<file path="src/rtl/nibble_packer_pkg.sv">
// Shared types and constants for the nibble packer: FSM encoding, widths, FIFO entry layout.
package nibble_pkg;

  localparam int NIBBLE_W = 4;
  localparam int BYTE_W   = 8;
  localparam logic [NIBBLE_W-1:0] PAD_NIBBLE = 4'h0;

  typedef enum logic {
    S_LOW  = 1'b0,
    S_HIGH = 1'b1
  } state_t;

  // FIFO entry is {pad, byte}; pad marks a flushed half byte.
  typedef struct packed {
    logic              pad;
    logic [BYTE_W-1:0] data;
  } entry_t;

endpackage

</file>
<file path="src/rtl/nibble_packer_if.sv">
// Nibble-in / byte-out handshake bundle; master drives nibbles and byte_ready_i, slave is the packer.
interface nibble_packer_if #(parameter int DEPTH = 4);
  import nibble_pkg::*;

  localparam int AW = $clog2(DEPTH);

  logic                valid_i;
  logic [NIBBLE_W-1:0] data_i;
  logic                ready_o;
  logic                flush_i;
  logic                byte_valid_o;
  logic [BYTE_W-1:0]   byte_o;
  logic                byte_pad_o;
  logic                byte_ready_i;
  logic [AW:0]         count_o;

  modport master (
    output valid_i, data_i, flush_i, byte_ready_i,
    input  ready_o, byte_valid_o, byte_o, byte_pad_o, count_o
  );

  modport slave (
    input  valid_i, data_i, flush_i, byte_ready_i,
    output ready_o, byte_valid_o, byte_o, byte_pad_o, count_o
  );

endinterface

</file>
<file path="src/rtl/nibble_packer_sync_fifo.sv">
// Single-clock FIFO with unregistered head read; push/pop in one cycle keeps count.
// Caller must never push when full nor pop when empty.
module sync_fifo #(
  parameter int WIDTH = 9,
  parameter int DEPTH = 4
) (
  input  logic                     clk,
  input  logic                     rst,
  input  logic                     push,
  input  logic [WIDTH-1:0]         push_data,
  input  logic                     pop,
  output logic [WIDTH-1:0]         head_data,
  output logic [$clog2(DEPTH):0]   count,
  output logic                     full,
  output logic                     empty
);

  localparam int AW = $clog2(DEPTH);
  localparam logic [AW:0] CNT_FULL = (AW+1)'(DEPTH);

  logic [WIDTH-1:0] mem [DEPTH];
  logic [AW-1:0]    wr_ptr;
  logic [AW-1:0]    rd_ptr;

  always_ff @(posedge clk) begin
    if (rst) begin
      wr_ptr <= '0;
      rd_ptr <= '0;
      count  <= '0;
      for (int i = 0; i < DEPTH; i++) mem[i] <= '0;
    end else begin
      if (push) begin
        mem[wr_ptr] <= push_data;
        wr_ptr      <= wr_ptr + AW'(1);
      end
      if (pop) rd_ptr <= rd_ptr + AW'(1);
      case ({push, pop})
        2'b10:   count <= count + (AW+1)'(1);
        2'b01:   count <= count - (AW+1)'(1);
        default: count <= count;
      endcase
    end
  end

  assign head_data = mem[rd_ptr];
  assign full      = (count == CNT_FULL);
  assign empty     = (count == '0);

endmodule

</file>
<file path="src/rtl/nibble_packer.sv">
// Packs nibble pairs (first nibble low) into bytes through a small FIFO; flush emits a padded half byte.
// Byte visible the cycle after the second nibble; ready_o depends only on state and registered count.
module nibble_packer import nibble_pkg::*; #(
  parameter int DEPTH = 4
) (
  input  logic           clk,
  input  logic           rst,
  nibble_packer_if.slave bus
);

  localparam int AW = $clog2(DEPTH);

  state_t              state;
  state_t              state_nxt;
  logic [NIBBLE_W-1:0] hold;
  logic                ready;
  logic                push;
  logic                pop;
  entry_t              push_entry;
  entry_t              head_entry;
  logic [AW:0]         count;
  logic                full;
  logic                empty;

  always_ff @(posedge clk) begin
    if (rst) state <= S_LOW;
    else     state <= state_nxt;
  end

  always_comb begin
    state_nxt = state;
    case (state)
      S_LOW:  if (bus.valid_i) state_nxt = S_HIGH;
      S_HIGH: if (!full && (bus.valid_i || bus.flush_i)) state_nxt = S_LOW;
      default: state_nxt = S_LOW;
    endcase
  end

  // A nibble handshake outranks flush; both are blocked while the FIFO is full.
  always_comb begin
    ready      = 1'b1;
    push       = 1'b0;
    push_entry = '0;
    if (state == S_HIGH) begin
      ready = !full;
      if (bus.valid_i && !full) begin
        push       = 1'b1;
        push_entry = '{pad: 1'b0, data: {bus.data_i, hold}};
      end else if (bus.flush_i && !full) begin
        push       = 1'b1;
        push_entry = '{pad: 1'b1, data: {PAD_NIBBLE, hold}};
      end
    end
  end

  always_ff @(posedge clk) begin
    if (rst) hold <= '0;
    else if (state == S_LOW && bus.valid_i) hold <= bus.data_i;
  end

  assign pop = !empty && bus.byte_ready_i;

  sync_fifo #(
    .WIDTH ($bits(entry_t)),
    .DEPTH (DEPTH)
  ) u_fifo (
    .clk       (clk),
    .rst       (rst),
    .push      (push),
    .push_data (push_entry),
    .pop       (pop),
    .head_data (head_entry),
    .count     (count),
    .full      (full),
    .empty     (empty)
  );

  assign bus.ready_o      = ready;
  assign bus.byte_valid_o = !empty;
  assign bus.byte_o       = head_entry.data;
  assign bus.byte_pad_o   = head_entry.pad;
  assign bus.count_o      = count;

endmodule

</file>
<file path="src/flat_wrapper.sv">
// flat-port wrapper written by rule: the top's interface ports become plain ports
module nibble_packer_flat import nibble_pkg::*;
#(
  parameter int DEPTH = 4
)
  (clk, rst, bus_valid_i, bus_data_i, bus_flush_i, bus_byte_ready_i, bus_ready_o, bus_byte_valid_o, bus_byte_o, bus_byte_pad_o, bus_count_o);
  nibble_packer_if #(.DEPTH(DEPTH)) bus_i ();
  input  logic clk;
  input  logic rst;
  input wire logic [$bits(bus_i.valid_i)-1:0] bus_valid_i;
  input wire logic [$bits(bus_i.data_i)-1:0] bus_data_i;
  input wire logic [$bits(bus_i.flush_i)-1:0] bus_flush_i;
  input wire logic [$bits(bus_i.byte_ready_i)-1:0] bus_byte_ready_i;
  output wire logic [$bits(bus_i.ready_o)-1:0] bus_ready_o;
  output wire logic [$bits(bus_i.byte_valid_o)-1:0] bus_byte_valid_o;
  output wire logic [$bits(bus_i.byte_o)-1:0] bus_byte_o;
  output wire logic [$bits(bus_i.byte_pad_o)-1:0] bus_byte_pad_o;
  output wire logic [$bits(bus_i.count_o)-1:0] bus_count_o;
  assign bus_i.valid_i = bus_valid_i;
  assign bus_i.data_i = bus_data_i;
  assign bus_i.flush_i = bus_flush_i;
  assign bus_i.byte_ready_i = bus_byte_ready_i;
  assign bus_ready_o = bus_i.ready_o;
  assign bus_byte_valid_o = bus_i.byte_valid_o;
  assign bus_byte_o = bus_i.byte_o;
  assign bus_byte_pad_o = bus_i.byte_pad_o;
  assign bus_count_o = bus_i.count_o;
  nibble_packer #(.DEPTH(DEPTH)) u_core (.clk(clk), .rst(rst), .bus(bus_i));
endmodule
</file>
<file path="config.mk">
export PLATFORM = asap7
export DESIGN_NAME = nibble_packer_flat
export DESIGN_NICKNAME = d
export VERILOG_FILES = /design/src/rtl/nibble_packer_pkg.sv /design/src/rtl/nibble_packer_if.sv /design/src/rtl/nibble_packer_sync_fifo.sv /design/src/rtl/nibble_packer.sv /design/src/flat_wrapper.sv
export SDC_FILE = /design/constraint.sdc
export NUM_CORES = 1
export LEC_CHECK = 0
export ABC_AREA = 1
export BUFFER_PORTS_ARGS = -buffer_cell BUFx4_ASAP7_75t_R
export CORE_MARGIN = 1
export CORE_UTILIZATION = 61
export CORNER = WC
export CTS_BUF_LIST = BUFx8_ASAP7_75t_R
export CTS_CLUSTER_SIZE = 20
export DETAILED_ROUTE_END_ITERATION = 16
export PLACE_DENSITY = 0.85
export SLEW_MARGIN = 30
export SYNTH_ARGS = -nofsm -noshare
export SYNTH_HDL_FRONTEND = slang
export SYNTH_SLANG_ARGS = --single-unit
</file>
<file path="constraint.sdc">
# times in ps, capacitances in fF
create_clock -name clk -period 429 [get_ports clk]
set_clock_uncertainty 5 [all_clocks]
set_input_delay 42.9 -clock clk [delete_from_list [all_inputs] [get_ports clk]]
set_output_delay 42.9 -clock clk [all_outputs]
set_load 0.5 [all_outputs]
</file>
; ---- Word level (Yosys, flattened, before mapping)
; Memory sizes are Yosys's and may differ from the RTL's. A register that Yosys moved wholly into a read port is not among the register bits.
; Index checks and enable logic that the tools add are counted.
[totals]
register_bits = 12
input_bits = 9
mem_bits_rw = 36
memories = 1
output_inout_bits = 14
wordCells = 46
[op_classes]
eq_ne = 3
n_addsub = 4
reduce_logical = 11
n_mux = 21
n_bitwise = 1
[memory_table]
columns = name, depth, word_bits, rd, rd_ports_with_merged_regs, write_ports, line_no
row1 = u_core.u_fifo.mem, 4, 9, 1, 1, 4, nibble_packer_sync_fifo.sv:21  ; logic [WIDTH-1:0] mem [DEPTH];
[ops]
columns = cell, n
row1 = $mux 9, 4
row2 = $mux 1, 12
row3 = $reduce_or 9->1, 1
row4 = $mux 2, 3
row5 = $pmux 3 s2, 1
row6 = $logic_and 1x1->1, 5
row7 = $add 2x1->2 const B, 2
row8 = $add 3x1->3 const B, 1
row9 = $eq 3x3->1 const B, 1
row10 = $logic_not 3->1, 1
row11 = $sub 3x1->3 const B, 1
row12 = $eq 2x1->1 const B, 1
row13 = $eq 2x2->1 const B, 1
row14 = $logic_not 1->1, 2
row15 = $pmux 1 s2, 1
row16 = $reduce_bool 2->1, 1
row17 = $logic_or 1x1->1, 1
row18 = $not 1->1, 1

; ---- Depth between registers and ports, before layout
; Gate-level depths: netlist (run 1).
[depth]
depth_word = 11
mapped_depth = 8
mapped_depth_nobuf = 8

; ---- Hierarchy
; Synthesis (run 1) repeated with hierarchy kept, for this count alone.
[hier_totals]
cells_unflattened = 282
hier_area_um2 = 36.581
[by_module_without_submodules]
columns = module, area_per_inst_um2, cells_per_inst, n_inst, seq_area_each_um2
row1 = sync_fifo, 30.968, 235, 1, 13.122
row2 = nibble_packer, 5.613, 47, 1, 1.458

; ---- Worst setup path before layout (run 1)
; OpenSTA, ideal clock, no wires.
[synth_path]
path_type = register -> register
startpoint = register u_core.u_fifo.count[0]
endpoint = memory u_core.u_fifo.mem[3][8]
arrival_ps = 355.7
stages_incl_launch_ff = 8
path_slack_ps = 40.1
path_cell_list = DFFHQNx1 > NAND2x2 > OAI21x1 > NOR2x2 > AO21x1 > BUFx6f > BUFx12f > OA21x2
[synth_rtl]
columns = element, line_no
row1 = from (decl), nibble_packer_sync_fifo.sv:13  ; output logic [$clog2(DEPTH):0] count,
row2 = from (signal assigned), nibble_packer_sync_fifo.sv:38  ; 2'b10: count <= count + (AW+1)'(1);
row3 = from (signal assigned), nibble_packer_sync_fifo.sv:39  ; 2'b01: count <= count - (AW+1)'(1);
row4 = from (signal assigned), nibble_packer_sync_fifo.sv:40  ; default: count <= count;
row5 = to (decl), nibble_packer_sync_fifo.sv:21

==> results of run 1 <==
## layout make-up
| class | count | area (sq um) |
|---|---|---|
| inverters | 38 | 1.72 |
| clock buffers | 6 | 1.05 |
| multi-input cells | 162 | 16.7 |
| fillers | 298 | 15.7 |
| flip-flops and latches | 50 | 14.6 |
| repair buffers | 31 | 2.92 |
| well taps | 54 | 1.57 |
| clock inverters | 1 | 0.0729 |
## layer usage
| layer | share of wire, % | track usage (%) | wire, um |
|---|---|---|---|
| M7 | 0 | 0 | 0 |
| M5 | 2.6 | 2.78 | 15 |
| M2 | 38 | 19.2 | 213 |
| M3 | 48 | 16.0 | 274 |
| M4 | 11 | 2.89 | 64 |
| M6 | 0 | 0 | 0 |
## sequential cells by signal (all words and copies together), names as in the netlist, named ones only
register and count:
u_core.hold 4, u_core.state 1, u_core.u_fifo.count 3, u_core.u_fifo.mem 36, u_core.u_fifo.rd_ptr 2, u_core.u_fifo.wr_ptr 2
## what timing repair did
| action | in CTS | in global routing |
|---|---|---|
| resized for setup | 1 | 0 |
| hold endpoints to repair | 2 | 0 |
| endpoints found under the setup margin | 4 | 0 |
| hold buffers | 1 | 0 |
## stage by stage
step	instances	util (%)	hold slack, ps	cell area [sq um]
global route	342	71.1	19.3	38.7
finish	342	71.1	19.6	38.7
global placement	334	68.9	70.9	37.4
floorplan	264	-	32.9	34.3
CTS	342	71.1	19.3	38.7
detailed placement	334	68.9	71.4	37.4
## report_power, final
part           leakage [uW]  internal, uW  switching (uW)
registers             0.129           120            7.60
logic                 0.312          49.6            48.4
clock network        0.0209          38.0            33.4
## worst max-delay path: stages, from the launching register on
cell and delay [ps]:
DFFHQNx1 98, NAND2x2 27, OAI21x1 40, NOR2x2 52, AO21x1 48, BUFx2 54
NAND2x1 31, OA21x2 35
## path summary, 6_finish.rpt
kind | slack [ps] | cells after the start | start | end
worst min-delay path | 20 | 3 | rst | flop
worst min register to register | 71 | 1 | u_core.u_fifo.mem[1][1] | u_core.u_fifo.mem[1][1]
worst max register to register | 18 | 7 | u_core.u_fifo.count[1] | u_core.u_fifo.mem[3][8]
worst max-delay path | 18 | 7 | u_core.u_fifo.count[1] | u_core.u_fifo.mem[3][8]
## cell families after synthesis
family / Yosys count / share of synthesized area, %
xor+xnor: 1 / 0.467
buf+inv: 52 / 8.71
compound gates: 92 / 29.5
simple gates: 69 / 18.8
flops: 50 / 42.5
## layout by cell type (no fill, tap or decap), types with 6 or more instances in the layout
cell type,instances
INVx1,34
AO21x1,37
OAI21x1,11
NOR2x1,20
BUFx2,8
BUFx4,22
OAI22x1,12
BUFx8,6
AND3x1,6
NAND2x1,27
DFFHQNx1,50
AO22x1,14
==> metrics.yaml, run 1 <==
status: "finished clean"
dp_hpwl_um: 430
clock_path_buffers: 2
clk-insertion-delay-late_ps: 69
cts_setup_buffers: 0
grt-ovfl-total: 0
cts_root_buf: "BUFx8"
power.density_nw_per_um2: 7710
setup_viol: 0
grt_start_max_net_pins: 19
dieHeight_um: 9.50
cp-start-kind: "flop"
fp-row-count: 27
yosysTopAreaCellShare_pct: 42.5
min_period_ps: 411
synth-seq-cells: 50
dr.pass1.iters: 2
drc: 0
yosysSeqAreaShare_pct: 42.5
drt_iter0_drc: 31
die-area_sq_um: 90.2
maxSlewHeadroom_pct: 45.4
synth_nets: 273
place_ws_ps: 17.2
core_area_sq_um: 54.3
die_w_um: 9.50
postRouteAntennaNets: 0
cts-buffers-inserted: 5
syn_inst: 264
yosys.area.top_type: "DFFHQNx1"
tritoncts: "done"
via_count: 2281
synth_common_cells: "DFFHQNx1, AO21x1, INVx1"
numPortBuffers: 22
syn_to_final_growth_pct: 12.7
grt_pass1_vias: 2121
drive_gt1_share_pct: 22.9
finalHoldViolCount: 0
cts_sinks: 50
synth_area_sq_um: 34.3
slew_violations: 0
nNetsFinal: 297
ys.flop_type: "DFFHQNx1"
power_uw: 298
cp.arrival_ps: 458
hp-class: "input pin to flop"
initial_core_util_pct: 63.2
period_share_pct: 95.9
wire_per_inst_um: 1.66
htreeDepth: 2
clk_pin_slew_ps: 25
worstPathMaxFanout: 10
via_per_inst: 6.67
ys_top_cells_by_area: "DFFHQNx1, AO21x1, NAND2x1"
power.leakage_uw: 0.462
required_ps: 476
worstSetupEndpointType: "flop"
gp_congestion: 0.511
finalSetupTns_ps: 0
worst_pin_slew_ps: 175
ir_drop_mv: 1.66
post_synth_num_cell_types: 25
fmax_mhz: 2430
grt_first_pass_wirelength_um: 942
post-synth-top-count-cell: "DFFHQNx1"
yosysWarnings: 1
cap_violations: 0
async_reset_ff_share_pct: 0
syn_area_per_cell_sq_um: 0.130
routed_wl_um: 567
ios: 23
critPathKind: "flop to flop"
grt_usage_pct: 8.38
fin_ws_ps: 17.7
rsz0062_at_grt: "false"
antennaDiodeCount: 0
Power figures use the tool's default switching activity.
==> run 2, diff against run 1 <==
- CORE_MARGIN: 1 -> 1.5
- GPL_ROUTABILITY_DRIVEN: not set -> 0
==> metrics.yaml, run 2 (synthesis gave the netlist of run 1 again) <==
setup_viol: 0  # unchanged
worstPathMaxFanout: 18  # +8
slew_violations: 0  # unchanged
core_area_sq_um: 54.3  # unchanged
numPortBuffers: 22  # unchanged
grt_usage_pct: 6.83  # -1.5 points
cts-buffers-inserted: 5  # unchanged
antennaDiodeCount: 0  # unchanged
cts_sinks: 50  # unchanged
required_ps: 381  # -95 ps
seqCellArea_sq_um: 14.6  # unchanged
period_share_pct: 95.2  # -0.71 points
initial_core_util_pct: 63.2  # unchanged
min_period_ps: 408  # -3.03 ps
nNetsFinal: 296  # -0.34%
worst-path-buf-inv: 2  # +1
finalNonFillerCells: 342  # unchanged
clk-insertion-delay-late_ps: 69  # about the same
htreeDepth: 2  # unchanged
largest_reg_flops: 36  # unchanged
crit_slowest_cell: "DFFHQNx1"
finalHoldViolCount: 0  # unchanged
fill_cells: 273  # -8.4%
grt_start_max_net_pins: 19  # unchanged
fp-row-count: 27  # unchanged
critPathKind: "flop to output port"
cp-start-kind: "flop"
placed_cells: 333  # -0.30%
power.leakage_uw: 0.462  # about the same
dp_hpwl_um: 445  # +3.5%
cap_violations: 0  # unchanged
dr.pass1.iters: 2  # unchanged
routed-wl-m3_um: 285  # +4.0%
grt-ovfl-total: 0  # unchanged
status: "finished clean"
grt_first_pass_wirelength_um: 995  # +5.6%
cts_root_buf: "BUFx8"
wirelength_m2_um: 231  # +8.5%
final_common_cell: "DFFHQNx1"
most-common-layout-cells: "DFFHQNx1, AO21x1, INVx1"
via_per_inst: 6.73  # +0.83%
clk_pin_slew_ps: 25  # about the same
routed_wl_um: 581  # +2.5%
reg_top3: "u_core.u_fifo.mem (36), u_core.hold (4), u_core.u_fifo.count (3)"
dpl_cell_area_sq_um: 37.4  # -0.19%
die_w_um: 10.5  # +11%
syn_to_final_growth_pct: 12.7  # unchanged
die-area_sq_um: 110  # +22%
postRouteAntennaNets: 0  # unchanged
via_count: 2300  # +0.83%
cpMostUsedCell: "AO21x1"
grt_pass1_vias: 2192  # +3.3%
clock_path_buffers: 2  # unchanged
wire_per_inst_um: 1.70  # +2.5%
cp.arrival_ps: 360  # -98 ps
fin_area_sq_um: 38.7  # unchanged
wl_m4_um: 57  # -11%
cp_top_family: "buffers and inverters"
dieHeight_um: 10.5  # +11%
multi_input_area_sq_um: 16.7  # unchanged
path_cells: "BUFx2 > AO21x1 > AO21x1 > NAND2x1 > BUFx4"
maxSlewHeadroom_pct: 65.7  # +20 points
drive_gt1_share_pct: 22.9  # unchanged
highest_layer: "M5"
rsz0062_at_grt: "false"
fmax_mhz: 2450  # +0.74%
regMostFlops: "u_core.u_fifo.mem"
ios: 23  # unchanged
worst_pin_slew_ps: 110  # -65.0 ps
drc: 0  # unchanged
finalSetupTns_ps: 0  # unchanged
ir_drop_mv: 1.79  # +8.0%
power.density_nw_per_um2: 7740  # +0.46%
slowest_delay_ps: 86  # -12 ps
worstSetupEndpointType: "output port"
drt_iter0_drc: 45  # +45%
tritoncts: "done"
hp-class: "input pin to flop"
==> run 2: cell types whose count changed in the layout (fill, tap and decap cells not counted), sizes merged <==
| cell | previous run | this run |
|---|---|---|
| INV | 39 | 40 |
| BUF | 37 | 36 |
==> run 2: cell type report <==
| cell class | count | share of cell area (%) |
|---|---|---|
| sequential | 50 | 37.7 |
| clock buffer | 6 | 2.72 |
| multi-input combinational | 162 | 43.3 |
| clock inverter | 2 | 0.377 |
| tap | 54 | 4.07 |
| timing repair buffer | 30 | 7.36 |
| inverter | 38 | 4.45 |
==> run 2: power by group <==
part | internal [uW] | switching (uW) | leakage [uW]
clock network | 38.6 | 35.1 | 0.0219
logic | 49.3 | 47.9 | 0.310
registers | 120 | 7.61 | 0.129
total | 208 | 90.5 | 0.462
==> run 2: what timing repair did <==
| action | CTS | global route |
|---|---|---|
| setup buffers | 0 | 0 |
| hold buffers | 1 | 0 |
| hold endpoints to repair | 2 | 0 |
| setup endpoints to repair | 3 | 0 |
| gates resized for setup | 1 | 0 |
==> run 2: final timing paths <==
kind / depth (start not counted) / endpoint / start / slack [ps]
setup / recovery: 5 / bus_byte_o[4] / flop / 21
hold / removal: 3 / u_core.u_fifo.rd_ptr[0] / rst / 21
setup reg to reg: 7 / u_core.u_fifo.mem[3][8] / u_core.u_fifo.count[1] / 25
hold reg to reg: 1 / u_core.u_fifo.mem[1][0] / u_core.u_fifo.mem[1][0] / 71
==> run 2: worst min-delay path: cells and delay by family <==
family | cells | cell delay (ps)
and+or+nand+nor | 1 | 18
buffers and inverters | 2 | 55
==> run 2: through the flow <==
step / hold WS, ps / util, % / worst slack, ps / power (uW)
after floorplan: 32.9 / - / 40.1 / 202
after global placement: 71.3 / 68.8 / 29.2 / 229
after detailed placement: 71.8 / 68.8 / 22.6 / 230
after CTS: 20.3 / 71.1 / 19.7 / 300
after global routing: 21.2 / 71.1 / 5.35 / 309
final: 21.3 / 71.1 / 20.7 / 299
==> run 2: metal layers <==
| metal | track usage, % | up-vias |
|---|---|---|
| M1 | - | 924 |
| M2 | 14.9 | 1258 |
| M3 | 14.0 | 106 |
| M4 | 2.67 | 12 |
| M5 | 1.32 | 0 |
| M6 | 0 | 0 |
| M7 | 0 | - |
